`config.mk`:
```
export PLATFORM = asap7
export DESIGN_NAME = spi_master_param
export DESIGN_NICKNAME = d
export VERILOG_FILES = /design/src/rtl/spi_pkg.sv /design/src/rtl/spi_clk_gen.sv /design/src/rtl/spi_master_param.sv
export SDC_FILE = /design/constraint.sdc
export NUM_CORES = 1
export LEC_CHECK = 0
export BUFFER_PORTS_ARGS = -buffer_cell BUFx3_ASAP7_75t_R
export CAP_MARGIN = 20
export CORE_AREA = 1 1 10.1 10.3
export CORNER = TC
export CTS_BUF_LIST = BUFx2_ASAP7_75t_R BUFx4_ASAP7_75t_R BUFx8_ASAP7_75t_R
export DETAILED_ROUTE_END_ITERATION = 8
export DIE_AREA = 0 0 11.1 11.3
export GPL_ROUTABILITY_DRIVEN = 1
export PLACE_DENSITY = 0.8
export SETUP_SLACK_MARGIN = 2.0
export SLEW_MARGIN = 20
export SYNTH_ARGS = -nofsm -noshare
export SYNTH_HDL_FRONTEND = slang
export SYNTH_SLANG_ARGS = --single-unit
```
`constraint.sdc`:
```
# times in ps, capacitances in fF
create_clock -name clk_i -period 680 [get_ports clk_i]
set_input_delay 68 -clock clk_i [delete_from_list [all_inputs] [get_ports clk_i]]
set_output_delay 68 -clock clk_i [all_outputs]
set_load 0.5 [all_outputs]
```
`src/rtl/spi_pkg.sv`:
```
// Shared types and sizing helpers for the parametrised SPI master.
package spi_pkg;

   typedef enum logic [1:0] {
      IDLE  = 2'd0,
      SETUP = 2'd1,
      SHIFT = 2'd2,
      HOLD  = 2'd3
   } state_e;

   typedef struct packed {
      logic ckp;
      logic cph;
   } mode_t;

   localparam int DEF_WIDTH      = 16;
   localparam int DEF_EDGE_CNT_W = $clog2(2 * DEF_WIDTH);

   function automatic int edge_cnt_w(input int width);
      return $clog2(2 * width);
   endfunction

   // One code point beyond the last slave must be expressible so it can be rejected.
   function automatic int cs_sel_w(input int num_cs);
      return $clog2(num_cs + 1);
   endfunction

endpackage

```
`src/rtl/spi_clk_gen.sv`:
```
// SCK timebase: DIV prescaler, SCK edge counter and leading/trailing strobes.
module spi_clk_gen
   import spi_pkg::*;
#(
   parameter int WIDTH = 16,
   parameter int DIV   = 2
) (
   input  logic clk_i,
   input  logic rst_i,
   input  logic run_i,
   input  logic shift_i,
   input  logic idle_lvl_i,
   output logic tick_o,
   output logic lead_stb_o,
   output logic trail_stb_o,
   output logic last_o,
   output logic sck_o
);

   localparam int EW  = edge_cnt_w(WIDTH);
   localparam int DCW = (DIV > 1) ? $clog2(DIV) : 1;

   logic [DCW-1:0] cnt_q, cnt_d;
   logic [EW-1:0]  edge_q, edge_d;
   logic           sck_q, sck_d;
   logic           tick_s;

   assign tick_s = run_i && (cnt_q == DCW'(DIV - 1));

   // Prescaler wraps every DIV cycles; SCK is parked at the idle level outside SHIFT.
   always_comb begin
      cnt_d  = cnt_q;
      edge_d = edge_q;
      sck_d  = sck_q;
      if (!run_i || tick_s) begin
         cnt_d = '0;
      end else begin
         cnt_d = cnt_q + DCW'(1);
      end
      if (!shift_i) begin
         edge_d = '0;
         sck_d  = idle_lvl_i;
      end else if (tick_s) begin
         edge_d = edge_q + EW'(1);
         sck_d  = ~sck_q;
      end else begin
         edge_d = edge_q;
      end
   end

   // Timebase state registers.
   always_ff @(posedge clk_i or posedge rst_i) begin
      if (rst_i) begin
         cnt_q  <= '0;
         edge_q <= '0;
         sck_q  <= 1'b0;
      end else begin
         cnt_q  <= cnt_d;
         edge_q <= edge_d;
         sck_q  <= sck_d;
      end
   end

   assign tick_o      = tick_s;
   assign lead_stb_o  = shift_i && tick_s && !edge_q[0];
   assign trail_stb_o = shift_i && tick_s && edge_q[0];
   assign last_o      = (edge_q == EW'(2 * WIDTH - 1));
   assign sck_o       = sck_q;

endmodule

```
`src/rtl/spi_master_param.sv`:
```
// Parametrised SPI master with START/DONE handshake and all four CKP/CPH modes.
// Optional internal MOSI->sample loopback port when SPI_LOOPBACK_EN is defined.
module spi_master_param
   import spi_pkg::*;
#(
   parameter int WIDTH  = 16,
   parameter int NUM_CS = 4,
   parameter int DIV    = 2
) (
   input  logic                          clk_i,
   input  logic                          rst_i,
   input  logic                          enb_i,
   input  logic                          ckp_i,
   input  logic                          cph_i,
   input  logic                          start_i,
   input  logic [cs_sel_w(NUM_CS)-1:0]   cs_sel_i,
   input  logic [WIDTH-1:0]              tx_data_i,
   output logic [WIDTH-1:0]              rx_data_o,
   output logic                          busy_o,
   output logic                          done_o,
   output logic                          sck_o,
   output logic [NUM_CS-1:0]             cs_o,
   output logic                          mosi_o,
   input  logic                          miso_i
`ifdef SPI_LOOPBACK_EN
   ,
   input  logic                          loop_i
`endif
);

   localparam int CSW = cs_sel_w(NUM_CS);

   state_e             state_q, state_d;
   mode_t              mode_q, mode_d;
   logic               busy_q, busy_d;
   logic               done_q, done_d;
   logic [NUM_CS-1:0]  cs_q, cs_d;
   logic               mosi_q, mosi_d;
   logic [WIDTH-1:0]   rx_data_q, rx_data_d;
   logic [WIDTH-1:0]   tx_sh_q, tx_sh_d;
   logic [WIDTH-1:0]   rx_sh_q, rx_sh_d;

   logic tick_s, lead_stb_s, trail_stb_s, last_s, sck_raw_s, sample_s;

   spi_clk_gen #(
      .WIDTH (WIDTH),
      .DIV   (DIV)
   ) u_clk_gen (
      .clk_i       (clk_i),
      .rst_i       (rst_i),
      .run_i       (state_q != IDLE),
      .shift_i     (state_q == SHIFT),
      .idle_lvl_i  (mode_q.ckp),
      .tick_o      (tick_s),
      .lead_stb_o  (lead_stb_s),
      .trail_stb_o (trail_stb_s),
      .last_o      (last_s),
      .sck_o       (sck_raw_s)
   );

`ifdef SPI_LOOPBACK_EN
   assign sample_s = loop_i ? mosi_q : miso_i;
`else
   assign sample_s = miso_i;
`endif

   // Next-state and datapath decode; an ENB drop overrides every other transition.
   always_comb begin
      state_d   = state_q;
      mode_d    = mode_q;
      busy_d    = busy_q;
      done_d    = 1'b0;
      cs_d      = cs_q;
      mosi_d    = mosi_q;
      rx_data_d = rx_data_q;
      tx_sh_d   = tx_sh_q;
      rx_sh_d   = rx_sh_q;
      if ((state_q != IDLE) && !enb_i) begin
         state_d = IDLE;
         busy_d  = 1'b0;
         cs_d    = '1;
      end else begin
         case (state_q)
            IDLE: begin
               if (start_i && enb_i && (cs_sel_i < CSW'(NUM_CS))) begin
                  state_d = SETUP;
                  mode_d  = '{ckp: ckp_i, cph: cph_i};
                  busy_d  = 1'b1;
                  cs_d    = ~(NUM_CS'(1) << cs_sel_i);
                  mosi_d  = tx_data_i[WIDTH-1];
                  tx_sh_d = tx_data_i;
                  rx_sh_d = '0;
               end else begin
                  state_d = IDLE;
               end
            end
            SETUP: begin
               if (tick_s) begin
                  state_d = SHIFT;
               end else begin
                  state_d = SETUP;
               end
            end
            SHIFT: begin
               if (lead_stb_s) begin
                  if (!mode_q.cph) begin
                     rx_sh_d = {rx_sh_q[WIDTH-2:0], sample_s};
                  end else begin
                     mosi_d  = tx_sh_q[WIDTH-1];
                     tx_sh_d = {tx_sh_q[WIDTH-2:0], 1'b0};
                  end
               end else if (trail_stb_s) begin
                  if (!mode_q.cph) begin
                     mosi_d  = tx_sh_q[WIDTH-2];
                     tx_sh_d = {tx_sh_q[WIDTH-2:0], 1'b0};
                  end else begin
                     rx_sh_d = {rx_sh_q[WIDTH-2:0], sample_s};
                  end
                  if (last_s) begin
                     state_d = HOLD;
                  end else begin
                     state_d = SHIFT;
                  end
               end else begin
                  state_d = SHIFT;
               end
            end
            HOLD: begin
               if (tick_s) begin
                  state_d   = IDLE;
                  busy_d    = 1'b0;
                  cs_d      = '1;
                  done_d    = 1'b1;
                  rx_data_d = rx_sh_q;
               end else begin
                  state_d = HOLD;
               end
            end
            default: begin
               state_d = IDLE;
               busy_d  = 1'b0;
               cs_d    = '1;
            end
         endcase
      end
   end

   // Controller state and output registers.
   always_ff @(posedge clk_i or posedge rst_i) begin
      if (rst_i) begin
         state_q   <= IDLE;
         mode_q    <= '{ckp: 1'b0, cph: 1'b0};
         busy_q    <= 1'b0;
         done_q    <= 1'b0;
         cs_q      <= '1;
         mosi_q    <= 1'b0;
         rx_data_q <= '0;
         tx_sh_q   <= '0;
         rx_sh_q   <= '0;
      end else begin
         state_q   <= state_d;
         mode_q    <= mode_d;
         busy_q    <= busy_d;
         done_q    <= done_d;
         cs_q      <= cs_d;
         mosi_q    <= mosi_d;
         rx_data_q <= rx_data_d;
         tx_sh_q   <= tx_sh_d;
         rx_sh_q   <= rx_sh_d;
      end
   end

   // Idle SCK follows the live CKP pin; during a transfer it follows the latched mode.
   assign sck_o     = (state_q == SHIFT) ? sck_raw_s :
                      (state_q == IDLE)  ? ckp_i     : mode_q.ckp;
   assign busy_o    = busy_q;
   assign done_o    = done_q;
   assign cs_o      = cs_q;
   assign mosi_o    = mosi_q;
   assign rx_data_o = rx_data_q;

endmodule
```
# Yosys cells after proc, flatten, opt, wreduce, memory -nomap -nowiden
# Index checks and enable logic that the tools add are counted.
[totals]
ff_bits = 66
word_cells = 98
output_inout_bits = 24
[classes]
n_eq_ne = 14
reduce_logical = 20
bitwise_logic = 3
order_cmp = 1
shifts = 1
add_sub_neg = 2
mux = 44
[ops]
columns = ["op", "count"]
rows = [
  ["two-way mux 16 bit", 10],
  ["one-hot mux 16 bit (2 select lines)", 2],
  ["!= test 3 bit (second input constant)", 7],
  ["two-way mux 1 bit", 18],
  ["two-way mux 4 bit", 3],
  ["AND reduction 6 bit", 2],
  ["two-way mux 2 bit", 5],
  ["two-way mux 5 bit", 2],
  ["AND reduction 3 bit", 3],
  ["one-hot mux 2 bit (4 select lines)", 1],
  ["one-hot mux 4 bit (2 select lines)", 1],
  ["logical AND 1 bit", 7],
  ["adder 5 x 1 -> 5 bit (second input constant)", 1],
  ["== test 5 bit (second input constant)", 1],
  ["== test 2 bit (second input constant)", 2],
  ["!= test 2 bit (second input constant)", 2],
  ["inverter 4 bit", 1],
  ["one-hot mux 1 bit (2 select lines)", 2],
  ["nonzero test 2 bit", 2],
  ["left shift 1 x 3 -> 4 bit (first input constant)", 1],
  ["zero test 1 bit", 3],
  ["less-than comparator 3 bit (second input constant)", 1],
  ["!= test 3 x 2 -> 1 bit (second input constant)", 1],
  ["nonzero test 3 bit", 1],
  ["other kinds (5)", 6],
]

# Logic depth before layout (Yosys ltp)
# Gate-level depths: netlist of run 1.
[logic_depth]
ltp_word = 8
ltp_mapped = 8
depth_no_buf = 5

# Hierarchy
# A second synthesis of run 1 with hierarchy kept.
[hier_totals]
hier_cells = 321
hier_area_um2 = 48.362
[modules_own_cells]
columns = ["module", "cells_per_inst", "n_inst", "area_each_um2"]
rows = [
  ["spi_master_param", 271, 1, 41.684],
  ["spi_clk_gen", 50, 1, 6.678],
]

# Worst setup path after synthesis of run 1
# OpenSTA, ideal clock, no wires.
[synth_path]
path_type = "reg2reg"
startpoint = "register u_clk_gen.edge_q[0]"
endpoint = "register rx_sh_q[10]"
t_required_ps = 651.4
arrival_time_ps = 243.6
stages_incl_launch_ff = 8
path_slack_ps = 407.9
path_cell_list = "DFFASRHQNx1 -> INVx1 -> OA21x2 -> OR2x2 -> BUFx3 -> BUFx2 -> OR4x1 -> OAI21x1"
[synth_via]
elab_chain_cells = 4
[synth_rtl]
columns = ["element", "line_no", "rtl"]
rows = [
  ["from (decl)", "spi_clk_gen.sv:24", "logic [EW-1:0] edge_q, edge_d;"],
  ["from (signal assigned)", "spi_clk_gen.sv:59", "edge_q <= edge_d;"],
  ["zero test 1 bit", "spi_clk_gen.sv:65", "assign lead_stb_o = shift_i && tick_s && !edge_q[0];"],
  ["logical AND 1 bit", "spi_clk_gen.sv:65", ""],
  ["!= test 3 bit (no line) / two-way mux 16 bit (equally long branches)", "n/a", ""],
  ["AND reduction 6 bit (no line) / one-hot mux 16 bit (2 select lines) (equally long branches)", "n/a", ""],
  ["to (signal assigned)", "spi_master_param.sv:169", "rx_sh_q <= rx_sh_d;"],
  ["to (decl)", "spi_master_param.sv:41", "logic [WIDTH-1:0] rx_sh_q, rx_sh_d;"],
]
# Several ways; a longest one is shown, not always the timed one.
# A chain may end at the register's enable or synchronous reset.

# Final worst setup path of run 1
[layout_path]
startpoint = "register state_q[1]"
endpoint = "register tx_sh_q[1]"
[layout_via]
elab_chain_cells = 6
[layout_rtl]
columns = ["element", "line_no", "rtl"]
rows = [
  ["from (decl)", "spi_master_param.sv:33", "state_e state_q, state_d;"],
  ["from (signal assigned)", "spi_master_param.sv:161", "state_q <= state_d;"],
  ["nonzero test 2 bit", "spi_master_param.sv:51, spi_master_param.sv:78", ""],
  ["logical AND 1 bit", "spi_clk_gen.sv:28", "assign tick_s = run_i && (cnt_q == DCW'(DIV - 1));"],
  ["logical AND 1 bit", "spi_clk_gen.sv:65, spi_clk_gen.sv:66", ""],
  ["logical AND 1 bit (on tied branches)", "spi_clk_gen.sv:65, spi_clk_gen.sv:66", ""],
  ["!= test 3 bit (no line) / two-way mux 16 bit (equally long branches)", "n/a", ""],
  ["AND reduction 6 bit (no line) / one-hot mux 16 bit (2 select lines) (equally long branches)", "n/a", ""],
  ["to (signal assigned)", "spi_master_param.sv:168", "tx_sh_q <= tx_sh_d;"],
  ["to (decl)", "spi_master_param.sv:40", "logic [WIDTH-1:0] tx_sh_q, tx_sh_d;"],
]
# Several ways; a longest one is shown, not always the timed one.

==> impl_summary.log, run 1 <==
INFO  metric gp_routability_congestion = 0.540
INFO  metric clkTransAtPathRegs = 37 ps
INFO  metric place.port_buffers = 49
INFO  metric placementRows = 34
INFO  metric fin_tns_setup = 0 ps
INFO  metric upper_clock_frequency_limit = 2190 MHz
INFO  metric totalPowerFinal = 235 uW
INFO  metric final-instance-count-excl-fill = 492
INFO  metric netlist.top_cell.by_area = DFFASRHQNx1_ASAP7_75t_R
INFO  metric grt-busiest-layer = M2
INFO  metric gr-usage-m3 = 16.5%
INFO  metric avgRoutedWirePerCell = 1.57 um
INFO  metric post_synth_inst_count = 312
INFO  metric clock-sinks = 66
INFO  metric share_of_final_layout_standard_cells_stronger_than_drive_strength_1 = 27.6%
INFO  metric synth_ff_type = DFFASRHQNx1_ASAP7_75t_R
INFO  metric grt_pass1_vias = 3087
INFO  metric fillers = 459
INFO  metric cp_data_required_time = 729 ps
INFO  metric latest_clock_arrival_within_the_worst_skew_pair = 65 ps
INFO  metric setup-violations-final = 0
INFO  metric cts-buffers-inserted = 9
INFO  metric rsz0062_at_grt = no
INFO  metric vdd_ir_drop_max = 1270 uV
INFO  metric timing.hold.worst.class = in2reg
INFO  metric final_period_minus_worst_setup_slack = 456 ps
INFO  metric first_pass_grt_wire_length = 1340 um
INFO  metric yosysSeqAreaShare = 52.6%
INFO  metric run_status = completed
INFO  metric grt_start_max_net_pins = 42
INFO  metric worst_setup_slack_for_register_to_register_paths = 224 ps
INFO  metric fin_worst_skew = 6.16 ps
INFO  metric final.hold.worst_slack = 10.0 ps
INFO  metric share_of_flip_flops_with_an_asynchronous_set_or_reset = 100%
INFO  metric post-cts-setup-buffers = 0
INFO  metric holdBufCountCts = 0
INFO  metric initial_core_util = 57.1%
INFO  metric place_worst_setup_slack = 239 ps
INFO  metric chipHeight = 11.3 um
INFO  metric io-pin-count = 50
INFO  metric chipWidth = 11.1 um
INFO  metric dr.pass1.iters = 3
INFO  metric crit_path_start_kind = register
INFO  metric hold_viol = 0
INFO  metric ys_top_cells_by_area = DFFASRHQNx1_ASAP7_75t_R, NAND2x1_ASAP7_75t_R, OAI21x1_ASAP7_75t_R
INFO  metric nNetsFinal = 445
INFO  metric drt-vias-per-instance = 6.44
INFO  metric tritoncts_clock_tree = done
INFO  metric clockBufferDepth = 2
INFO  metric postRouteWirelength = 772 um
INFO  metric ys_ff_latch = 66
INFO  metric post_cts_resized = 0
INFO  metric maxCapViolCount = 0
INFO  metric power.leakage = 0.0412 uW
INFO  metric n_antenna_cell = 0
INFO  metric synth.cell_area = 47.6 sq um
INFO  metric synth.top_cell.area_share = 52.6%
INFO  metric use_m2 = 17.9%
INFO  metric die-area = 125 sq um
INFO  metric worst_pin_slew = 177 ps
INFO  metric timing_worst_setup_path_type = reg2reg
INFO  metric synthDistinctLibCells = 30
INFO  metric dr.first_iter.drc_count = 132
INFO  metric cts_root_buffer = BUFx2_ASAP7_75t_R
INFO  metric maxSlewHeadroom = 44.7%
INFO  metric synth.yosys.warnings = 1
INFO  metric layout_setup_ws = 224 ps
INFO  metric globalRoutem4Util = 3.42%
INFO  metric place_inst = 476
INFO  metric drc_errors = 0
INFO  metric timing.critical_path.arrival = 505 ps
INFO  metric power_density = 4150 mW/mm^2
INFO  metric postSynthAreaPerCell = 0.152 sq um
INFO  metric floorplan.core_area = 83.3 sq um
INFO  metric layout_worst_path_cycle_share = 67.1%
INFO  metric dp_hpwl = 552 um
INFO  metric syn2layout_area_growth = 18.8%
INFO  metric track_usage = 8.24%
INFO  metric global_route.overflow_total = 0
INFO  metric timing.critical_path.to_type = register
INFO  metric mostFrequentLayoutCells = DFFASRHQNx1_ASAP7_75t_R, TIEHIx1_ASAP7_75t_R, BUFx3_ASAP7_75t_R
INFO  metric route.vias.total = 3170
INFO  metric crit_path_max_fanout = 36
INFO  metric slew_viol_final = 0
INFO  metric cts.htree.levels = 3
INFO  metric antenna_violating_nets_post_route = 0
==> cells in the mapped netlist, drive strengths merged (2+ instances only) <==
cell / instances
AND5: 2
AOI22: 2
INV: 38
AND2: 8
OAI21: 21
OA211: 2
NOR2: 3
XOR2: 3
DFFASRHQN: 66
OA21: 23
OR2: 3
AO32: 2
BUF: 20
AOI21: 17
NAND2: 37
AO21: 6
OR3: 17
AND4: 15
OR4: 18
AND3: 7
==> cell type report <==
class | count | area, sq um | area share, %
inverter | 38 | 1.75 | 3.10
tie | 66 | 2.89 | 5.11
clock buffer | 10 | 0.831 | 1.47
multi-input combinational | 187 | 19.1 | 33.8
timing repair buffer | 51 | 4.46 | 7.90
clock inverter | 6 | 0.496 | 0.877
tap | 68 | 1.98 | 3.51
sequential | 66 | 25.0 | 44.3
==> metrics by stage <==
stage / utilization (%) / instance area [sq um]
3_3_place_gp: 66.2 / 55.2
2_1_floorplan: - / 50.4
5_1_grt: 67.8 / 56.5
6_report: 67.8 / 56.5
4_1_cts: 67.8 / 56.5
3_5_place_dp: 66.2 / 55.2
==> worst paths after layout <==
| kind | start | cells after the start | endpoint |
|---|---|---|---|
| min reg2reg | cs_o[0] | 1 | cs_o[0] |
| max reg2reg | state_q[1] | 5 | tx_sh_q[1] |
| max in group asynchronous | rst_i | 3 | cs_o[3] |
| min | cs_sel_i[1] | 2 | cs_o[2] |
| max | state_q[1] | 5 | tx_sh_q[1] |
| min in group asynchronous | rst_i | 2 | rx_sh_q[4] |
==> layer usage <==
layer  up-vias  routed length [um]
M7           -                   0
M2        1755                 284
M5           0                  23
M3         180                 385
M6           0                   0
M1        1205                   -
M4          30                  78
==> logic make-up (layout without fill, tap and decap cells) <==
family	after synthesis	after routing	synth area share (%)
buf+inv	58	105	7.23
compound gates	73	73	16.9
simple gates	110	110	21.8
xor+xnor	4	4	1.35
other cells	1	66	0.0919
flops	66	66	52.6
==> sequential cells by signal, indices dropped and copies added, names as in the netlist <==
name / count
busy_o: 1
done_o: 1
tx_sh_q: 16
u_clk_gen.edge_q: 5
cs_o: 4
mosi_o: 1
u_clk_gen.sck_o: 1
mode_q: 2
rx_sh_q: 16
rx_data_o: 16
state_q: 2
u_clk_gen.cnt_q: 1
==> critical path, stage by stage (launching register included) <==
cell,delay (ps)
DFFASRHQNx1_ASAP7_75t_R,134
INVx2_ASAP7_75t_R,49
NAND2x2_ASAP7_75t_R,61
OR3x2_ASAP7_75t_R,84
NAND2x2_ASAP7_75t_R,61
OA21x2_ASAP7_75t_R,39
==> where the power goes <==
group,switching (uW),leakage [uW],internal (uW),total (uW)
Combinational,27.3,0.0292,25.8,53.1
Sequential,12.5,0.0106,102,114
Clock,45.1,0.00142,22.3,67.4
Total,84.9,0.0412,150,235
Note: power is estimated with default switching activity, not from simulation.
==> run 2, diff against run 1 <==
--- a/config.mk
+++ b/config.mk
@@ -5,15 +5,16 @@
 export SDC_FILE = /design/constraint.sdc
 export NUM_CORES = 1
 export LEC_CHECK = 0
+export ABC_AREA = 1
 export BUFFER_PORTS_ARGS = -buffer_cell BUFx3_ASAP7_75t_R
 export CAP_MARGIN = 20
-export CORE_AREA = 1 1 10.1 10.3
+export CORE_AREA = 1 1 11.2 11.4
 export CORNER = TC
 export CTS_BUF_LIST = BUFx2_ASAP7_75t_R BUFx4_ASAP7_75t_R BUFx8_ASAP7_75t_R
 export DETAILED_ROUTE_END_ITERATION = 8
-export DIE_AREA = 0 0 11.1 11.3
+export DIE_AREA = 0 0 12.2 12.4
 export GPL_ROUTABILITY_DRIVEN = 1
-export PLACE_DENSITY = 0.8
+export PLACE_DENSITY = 0.77
 export SETUP_SLACK_MARGIN = 2.0
 export SLEW_MARGIN = 20
 export SYNTH_ARGS = -nofsm -noshare
==> constraint.sdc (replaced) <==
# times in ps, capacitances in fF
create_clock -name clk_i -period 410 [get_ports clk_i]
set_input_delay 41 -clock clk_i [delete_from_list [all_inputs] [get_ports clk_i]]
set_output_delay 41 -clock clk_i [all_outputs]
set_load 0.5 [all_outputs]
==> run 2 against run 1 <==
Compared with the run above: final cell count is 21% higher; routed wire length is 15% higher; worst setup slack worse by 150 ps; hold slack worse by 2.9 ps; synthesized area is 17% higher.
==> impl_summary.log, run 2 <==
INFO  metric p_sw = 247 uW
INFO  metric die-area = 151 sq um
INFO  metric hold_viol = 0
INFO  metric latest_clock_arrival_within_the_worst_skew_pair = 62 ps
INFO  metric comb_power_share = 37.1%
INFO  metric postSynthAreaPerCell = 0.141 sq um
INFO  metric fin_worst_skew = 5.17 ps
INFO  metric dr.pass1.iters = 2
INFO  metric totalPowerFinal = 628 uW
INFO  metric origin_of_the_worst_min_delay_path = ckp_i
INFO  metric holdPathEnd = mode_q[1]
INFO  metric synth.top_cell.area_share = 44.8%
INFO  metric drt-vias-per-instance = 6.03
INFO  metric dp_hpwl = 649 um
INFO  metric rsz0062_at_grt = no
INFO  metric cpPeakStageDelay = 96 ps
INFO  metric worst_pin_slew = 133 ps
INFO  metric cp_data_required_time = 369 ps
INFO  metric power.leakage = 0.0409 uW
INFO  metric floorplan.core_area = 104 sq um
INFO  metric layout.cells.most_common = NOR2x1_ASAP7_75t_R
INFO  metric slew_viol_final = 0
INFO  metric first_pass_grt_wire_length = 1540 um
INFO  metric synthDistinctLibCells = 29
INFO  metric synth.yosys.warnings = 1
INFO  metric io-pin-count = 50
INFO  metric synthMostInstantiatedCell = NOR2x1_ASAP7_75t_R
INFO  metric synth_ff_type = DFFASRHQNx1_ASAP7_75t_R
INFO  metric pwr-share-seq = 46.8%
INFO  metric vdd_ir_drop_max = 3000 uV
INFO  metric mostFrequentLayoutCells = NOR2x1_ASAP7_75t_R, DFFASRHQNx1_ASAP7_75t_R, TIEHIx1_ASAP7_75t_R
INFO  metric n_antenna_cell = 0
INFO  metric timing.critical_path.to_type = primary output
INFO  metric initial_core_util = 53.6%
INFO  metric place_worst_setup_slack = 85.8 ps
INFO  metric fin_tns_setup = 0 ps
INFO  metric post_synth_inst_count = 395
INFO  metric grt_pass1_vias = 3469
INFO  metric route.vias.total = 3576
INFO  metric upper_clock_frequency_limit = 3010 MHz
INFO  metric postRouteWirelength = 889 um
INFO  metric cts_root_buffer = BUFx2_ASAP7_75t_R
INFO  metric worst_r2r_path_depth = 7
INFO  metric setup-violations-final = 0
INFO  metric holdBufCountCts = 3
INFO  metric final.hold.worst_slack = 7.13 ps
INFO  metric crit_path_start_kind = register
INFO  metric chipWidth = 12.2 um
INFO  metric cts.htree.levels = 3
INFO  metric switching_share = 39.3%
INFO  metric antenna_violating_nets_post_route = 0
INFO  metric cpMaxStageDelayCell = DFFASRHQNx1_ASAP7_75t_R
INFO  metric post_synth_most_frequent_cells = NOR2x1_ASAP7_75t_R, DFFASRHQNx1_ASAP7_75t_R, INVx1_ASAP7_75t_R
INFO  metric crit_chain = NAND2x2 > NOR2x1 > AO221x1 > BUFx3
INFO  metric timing.hold.worst.class = in2reg
INFO  metric drc_errors = 0
INFO  metric netlist.top_cell.by_area = DFFASRHQNx1_ASAP7_75t_R
INFO  metric global_route.overflow_total = 0
INFO  metric crit_path_max_fanout = 9
INFO  metric worst_setup_slack_for_register_to_register_paths = 82 ps
INFO  metric ys_ff_latch = 66
INFO  metric timing.critical_path.arrival = 292 ps
INFO  metric fillers = 558
INFO  metric power_density = 9590 mW/mm^2
INFO  metric grt_start_max_net_pins = 34
INFO  metric nNetsFinal = 539
INFO  metric synth.cell_area = 55.8 sq um
INFO  metric register_cell_area_after_layout = 25.0 sq um
INFO  metric track_usage = 7.75%
INFO  metric clock-sinks = 66
INFO  metric post-cts-setup-buffers = 0
INFO  metric ys_top_cells_by_area = DFFASRHQNx1_ASAP7_75t_R, NOR2x1_ASAP7_75t_R, AO21x1_ASAP7_75t_R
INFO  metric timing.hold.worst_path_depth = 3
INFO  metric clock_power_share = 16.1%
INFO  metric maxSlewHeadroom = 58.3%
INFO  metric multi_input_combinational_cell_area = 26.4 sq um
INFO  metric rr_endpoint = tx_sh_q[4]
INFO  metric maxCapViolCount = 0
INFO  metric r2r_start = u_clk_gen.cnt_q
INFO  metric chipHeight = 12.4 um
INFO  metric run_status = completed
INFO  metric clkTransAtPathRegs = 32 ps
INFO  metric tritoncts_clock_tree = done
INFO  metric yosysSeqAreaShare = 44.8%
INFO  metric post_cts_resized = 0
INFO  metric internal-power = 382 uW
INFO  metric share_of_final_layout_standard_cells_stronger_than_drive_strength_1 = 21.5%
INFO  metric place.port_buffers = 49
INFO  metric placementRows = 38
INFO  metric gp_routability_congestion = 0.529
INFO  metric layout_worst_path_cycle_share = 81.1%
INFO  metric syn2layout_area_growth = 17.4%
INFO  metric clockBufferDepth = 2
INFO  metric timing_worst_setup_path_type = reg2out
INFO  metric avgRoutedWirePerCell = 1.50 um
INFO  metric cts-buffers-inserted = 9
INFO  metric final_period_minus_worst_setup_slack = 333 ps
INFO  metric layout_setup_ws = 77.4 ps
INFO  metric dr.first_iter.drc_count = 105
INFO  metric share_of_flip_flops_with_an_asynchronous_set_or_reset = 100%
[run 2: changes by cell type after synthesis, sizes merged, moves of 12 or more]
cell	previous run	this run
NOR2	3	78
AO21	6	51
OA21	23	1
INV	38	57
NOR3	0	18
OR4	18	1
AND4	15	1
OAI21	21	7
OR3	17	4
NAND2	37	49
[run 2: critical path, delay by kind of cell (launching register included)]
kind | cells | cell delay (ps)
flip-flops | 1 | 96
buffers and inverters | 1 | 19
AND/OR/NAND/NOR | 2 | 77
AO/OA/AOI/OAI | 1 | 36
[run 2: area by class of cell]
| cell class | count | share of cell area [%] |
|---|---|---|
| sequential | 66 | 38.2 |
| timing repair buffer | 61 | 8.05 |
| tap | 76 | 3.38 |
| multi-input combinational | 252 | 40.3 |
| clock inverter | 3 | 0.289 |
| inverter | 57 | 3.92 |
| clock buffer | 12 | 1.49 |
| tie | 66 | 4.40 |
[run 2: cell families (layout without fill, tap and decap cells)]
kind of cell    after synthesis  count (layout)  share of synthesized area (%)
compound gates               87              87                           15.7
buf+inv                      76             133                           7.78
flops                        66              66                           44.8
other cells                   1              66                         0.0784
simple gates                165             165                           31.6
[run 2: worst max path at each step]
| stage | start | endpoint | slack (ps) | cells after the start |
|---|---|---|---|---|
| floorplan | rst_i | cs_o[0] | 111 | 1 |
| global placement | u_clk_gen.cnt_q | tx_sh_q[11] | 93 | 7 |
| detailed placement | u_clk_gen.cnt_q | tx_sh_q[12] | 86 | 7 |
| CTS | state_q[1] | sck_o | 74 | 5 |
| global route | state_q[1] | sck_o | 61 | 5 |
| finish | state_q[0] | sck_o | 77 | 4 |
[run 2: metrics by stage]
stage               std cells  cell area [sq um]  util, %
floorplan                 460               58.7        -
global placement          574               64.1     61.5
detailed placement        574               64.1     61.5
CTS                       592               65.5     62.8
global route              593               65.5     62.9
finish                    593               65.5     62.9
[run 2: layer usage]
layer | up-vias | part of all wire (%) | track usage [%] | wire (um)
M1 | 1410 | - | - | -
M2 | 1980 | 40 | 18.1 | 356
M3 | 158 | 48 | 15.1 | 427
M4 | 28 | 8.7 | 2.18 | 77
M5 | 0 | 3.1 | 2.99 | 28
M6 | 0 | 0 | 0 | 0
M7 | - | 0 | 0 | 0
[run 2: power by group through the flow]
stage / sequential (uW) / clock [uW] / combinational (uW)
finish: 294 / 101 / 233
global route: 298 / 110 / 246
CTS: 294 / 103 / 234
detailed placement: 299 / 0 / 233
global placement: 298 / 0 / 229
floorplan: 290 / 0 / 210
==> run 3, diff against run 2 <==
--- a/config.mk
+++ b/config.mk
@@ -8,13 +8,13 @@
 export ABC_AREA = 1
 export BUFFER_PORTS_ARGS = -buffer_cell BUFx3_ASAP7_75t_R
 export CAP_MARGIN = 20
-export CORE_AREA = 1 1 11.2 11.4
+export CORE_AREA = 1 1 10.8 11
 export CORNER = TC
 export CTS_BUF_LIST = BUFx2_ASAP7_75t_R BUFx4_ASAP7_75t_R BUFx8_ASAP7_75t_R
 export DETAILED_ROUTE_END_ITERATION = 8
-export DIE_AREA = 0 0 12.2 12.4
+export DIE_AREA = 0 0 11.8 12
 export GPL_ROUTABILITY_DRIVEN = 1
-export PLACE_DENSITY = 0.77
+export PLACE_DENSITY = 0.8
 export SETUP_SLACK_MARGIN = 2.0
 export SLEW_MARGIN = 20
 export SYNTH_ARGS = -nofsm -noshare
==> constraint.sdc (replaced) <==
# times in ps, capacitances in fF
create_clock -name clk_i -period 330 [get_ports clk_i]
set_input_delay 33 -clock clk_i [delete_from_list [all_inputs] [get_ports clk_i]]
set_output_delay 33 -clock clk_i [all_outputs]
set_load 0.5 [all_outputs]
==> run 3 against run 2 <==
Compared with the run above: first-iteration DRC count grew 13%; power rose by 26%; sequential share of layout area decreased by 0.81 points; flip-flop and latch count stayed put; sequential power increased by 23%; routed wire length decreased by 0.11%; largest cell class unchanged; highest routed layer unchanged.
==> impl_summary.log, run 3 (synthesis results as in run 2) <==
INFO  metric fin_worst_skew = 6.78 ps
INFO  metric postRouteWirelength = 888 um
INFO  metric wl_m4 = 79 um
INFO  metric syn2layout_area_growth = 20.0%
INFO  metric worst_r2r_path_depth = 8
INFO  metric setup-violations-final = 0
INFO  metric tritoncts_clock_tree = done
INFO  metric totalPowerFinal = 791 uW
INFO  metric fillers = 523
INFO  metric floorplan.core_area = 95.0 sq um
INFO  metric clkTransAtPathRegs = 35 ps
INFO  metric fin_tns_setup = 0 ps
INFO  metric maxCapViolCount = 0
INFO  metric vdd_ir_drop_max = 4020 uV
INFO  metric r2r_start = state_q[1]
INFO  metric latest_clock_arrival_within_the_worst_skew_pair = 64 ps
INFO  metric first_pass_grt_wire_length = 1570 um
INFO  metric initial_core_util = 58.7%
INFO  metric final_period_minus_worst_setup_slack = 311 ps
INFO  metric timing.critical_path.arrival = 278 ps
INFO  metric antenna_violating_nets_post_route = 0
INFO  metric layout.cells.most_common = NOR2x1_ASAP7_75t_R
INFO  metric route.m3.wl = 444 um
INFO  metric origin_of_the_worst_min_delay_path = miso_i
INFO  metric slew_viol_final = 0
INFO  metric worst_setup_slack_for_register_to_register_paths = 21 ps
INFO  metric io-pin-count = 50
INFO  metric layout_worst_path_cycle_share = 94.3%
INFO  metric timing.hold.worst.class = in2reg
INFO  metric mostFrequentLayoutCells = NOR2x1_ASAP7_75t_R, DFFASRHQNx1_ASAP7_75t_R, TIEHIx1_ASAP7_75t_R
INFO  metric place_inst = 575
INFO  metric maxSlewHeadroom = 62.8%
INFO  metric timing_worst_setup_path_type = reg2out
INFO  metric grt_start_max_net_pins = 34
INFO  metric clock-sinks = 66
INFO  metric multi_input_combinational_cell_area = 26.4 sq um
INFO  metric cts_root_buffer = BUFx2_ASAP7_75t_R
INFO  metric run_status = completed
INFO  metric final-instance-count-excl-fill = 606
INFO  metric worst_pin_slew = 119 ps
INFO  metric route.vias.total = 3605
INFO  metric chipWidth = 11.8 um
INFO  metric m2_length = 341 um
INFO  metric power.leakage = 0.0434 uW
INFO  metric crit_path_max_fanout = 5
INFO  metric post_cts_resized = 0
INFO  metric dp_hpwl = 636 um
INFO  metric drc_errors = 0
INFO  metric global_route.overflow_total = 0
INFO  metric dr.pass1.iters = 4
INFO  metric register_cell_area_after_layout = 25.0 sq um
INFO  metric place.port_buffers = 49
INFO  metric placementRows = 36
INFO  metric power_density = 11800 mW/mm^2
INFO  metric track_usage = 8.16%
INFO  metric cp_data_required_time = 297 ps
INFO  metric grt_pass1_vias = 3569
INFO  metric chipHeight = 12 um
INFO  metric share_of_final_layout_standard_cells_stronger_than_drive_strength_1 = 24.0%
INFO  metric drt-vias-per-instance = 5.95
INFO  metric rsz0062_at_grt = no
INFO  metric rr_endpoint = tx_sh_q[14]
INFO  metric avgRoutedWirePerCell = 1.47 um
INFO  metric crit_path_start_kind = register
INFO  metric cts.htree.levels = 3
INFO  metric nNetsFinal = 555
INFO  metric gp_routability_congestion = 0.519
INFO  metric n_antenna_cell = 0
INFO  metric die-area = 142 sq um
INFO  metric upper_clock_frequency_limit = 3210 MHz
INFO  metric timing.hold.worst_path_depth = 4
INFO  metric clockBufferDepth = 2
INFO  metric dr.first_iter.drc_count = 119
INFO  metric timing.critical_path.to_type = primary output
INFO  metric hold_viol = 0
INFO  metric cts-buffers-inserted = 9
INFO  metric holdPathEnd = rx_sh_q[0]
-- run 3: cell types whose count changed in the layout (fill, tap and decap cells not counted) --
| cell | delta |
|---|---|
| BUFx6f_ASAP7_75t_R | +4 |
| BUFx2_ASAP7_75t_R | +7 |
| BUFx3_ASAP7_75t_R | +3 |
| BUFx8_ASAP7_75t_R | -1 |
| INVx3_ASAP7_75t_R | -1 |
| INVx2_ASAP7_75t_R | +2 |
| INVx5_ASAP7_75t_R | +3 |
-- run 3: worst max-delay path, stage by stage (launching register included) --
cell and delay, ps:
DFFASRHQNx1_ASAP7_75t_R 98, NAND2x2_ASAP7_75t_R 35, INVx1_ASAP7_75t_R 27, AO221x1_ASAP7_75t_R 36
BUFx3_ASAP7_75t_R 18
-- run 3: cell type report --
type	instances	area share, %
clock inverters	7	0.806
multi-input cells	252	39.4
well taps	72	3.14
repair buffers	77	10.1
tie cells	66	4.31
inverters	57	3.83
flip-flops and latches	66	37.4
clock buffers	9	0.980
-- run 3: repair_timing --
item                                    4_1_cts  5_1_grt
setup buffers                                 2        0
hold buffers                                  7        6
endpoints found under the setup margin        1        0
hold endpoints to repair                     23        7
-- run 3: worst max-delay path by stage --
| stage | startpoint | to | slack, ps | cells past startpoint |
|---|---|---|---|---|
| floorplan | rst_i | cs_o[0] | 39 | 1 |
| global placement | state_q[0] | mosi_o | 26 | 5 |
| detailed placement | state_q[0] | mosi_o | 19 | 5 |
| CTS | state_q[0] | sck_o | 17 | 4 |
| global route | state_q[1] | tx_sh_q[14] | 4 | 8 |
| finish | state_q[0] | sck_o | 19 | 4 |
-- run 3: metrics by stage --
step | utilization [%] | instance area [sq um] | setup slack (ps) | hold WS (ps)
after floorplan | - | 58.7 | 39.1 | 35.3
after global placement | 68.0 | 64.6 | 26.4 | 57.9
after detailed placement | 68.0 | 64.6 | 19.5 | 58.1
after CTS | 70.0 | 66.5 | 17.0 | 0.664
after global routing | 70.5 | 67.0 | 4.45 | 0.399
final | 70.5 | 67.0 | 18.7 | 3.98
-- run 3: layer usage --
| metal | global-route usage [%] | share of wire (%) | vias up |
|---|---|---|---|
| M6 | 0 | 0 | 0 |
| M1 | - | - | 1443 |
| M7 | 0 | 0 | - |
| M5 | 2.37 | 2.6 | 0 |
| M4 | 2.63 | 8.9 | 22 |
| M3 | 16.6 | 50 | 165 |
| M2 | 18.4 | 38 | 1975 |
-- run 3: power by group --
part,switching (uW),internal (uW),total (uW)
registers,54.3,308,363
clock network,90.6,36.2,127
logic,175,126,301
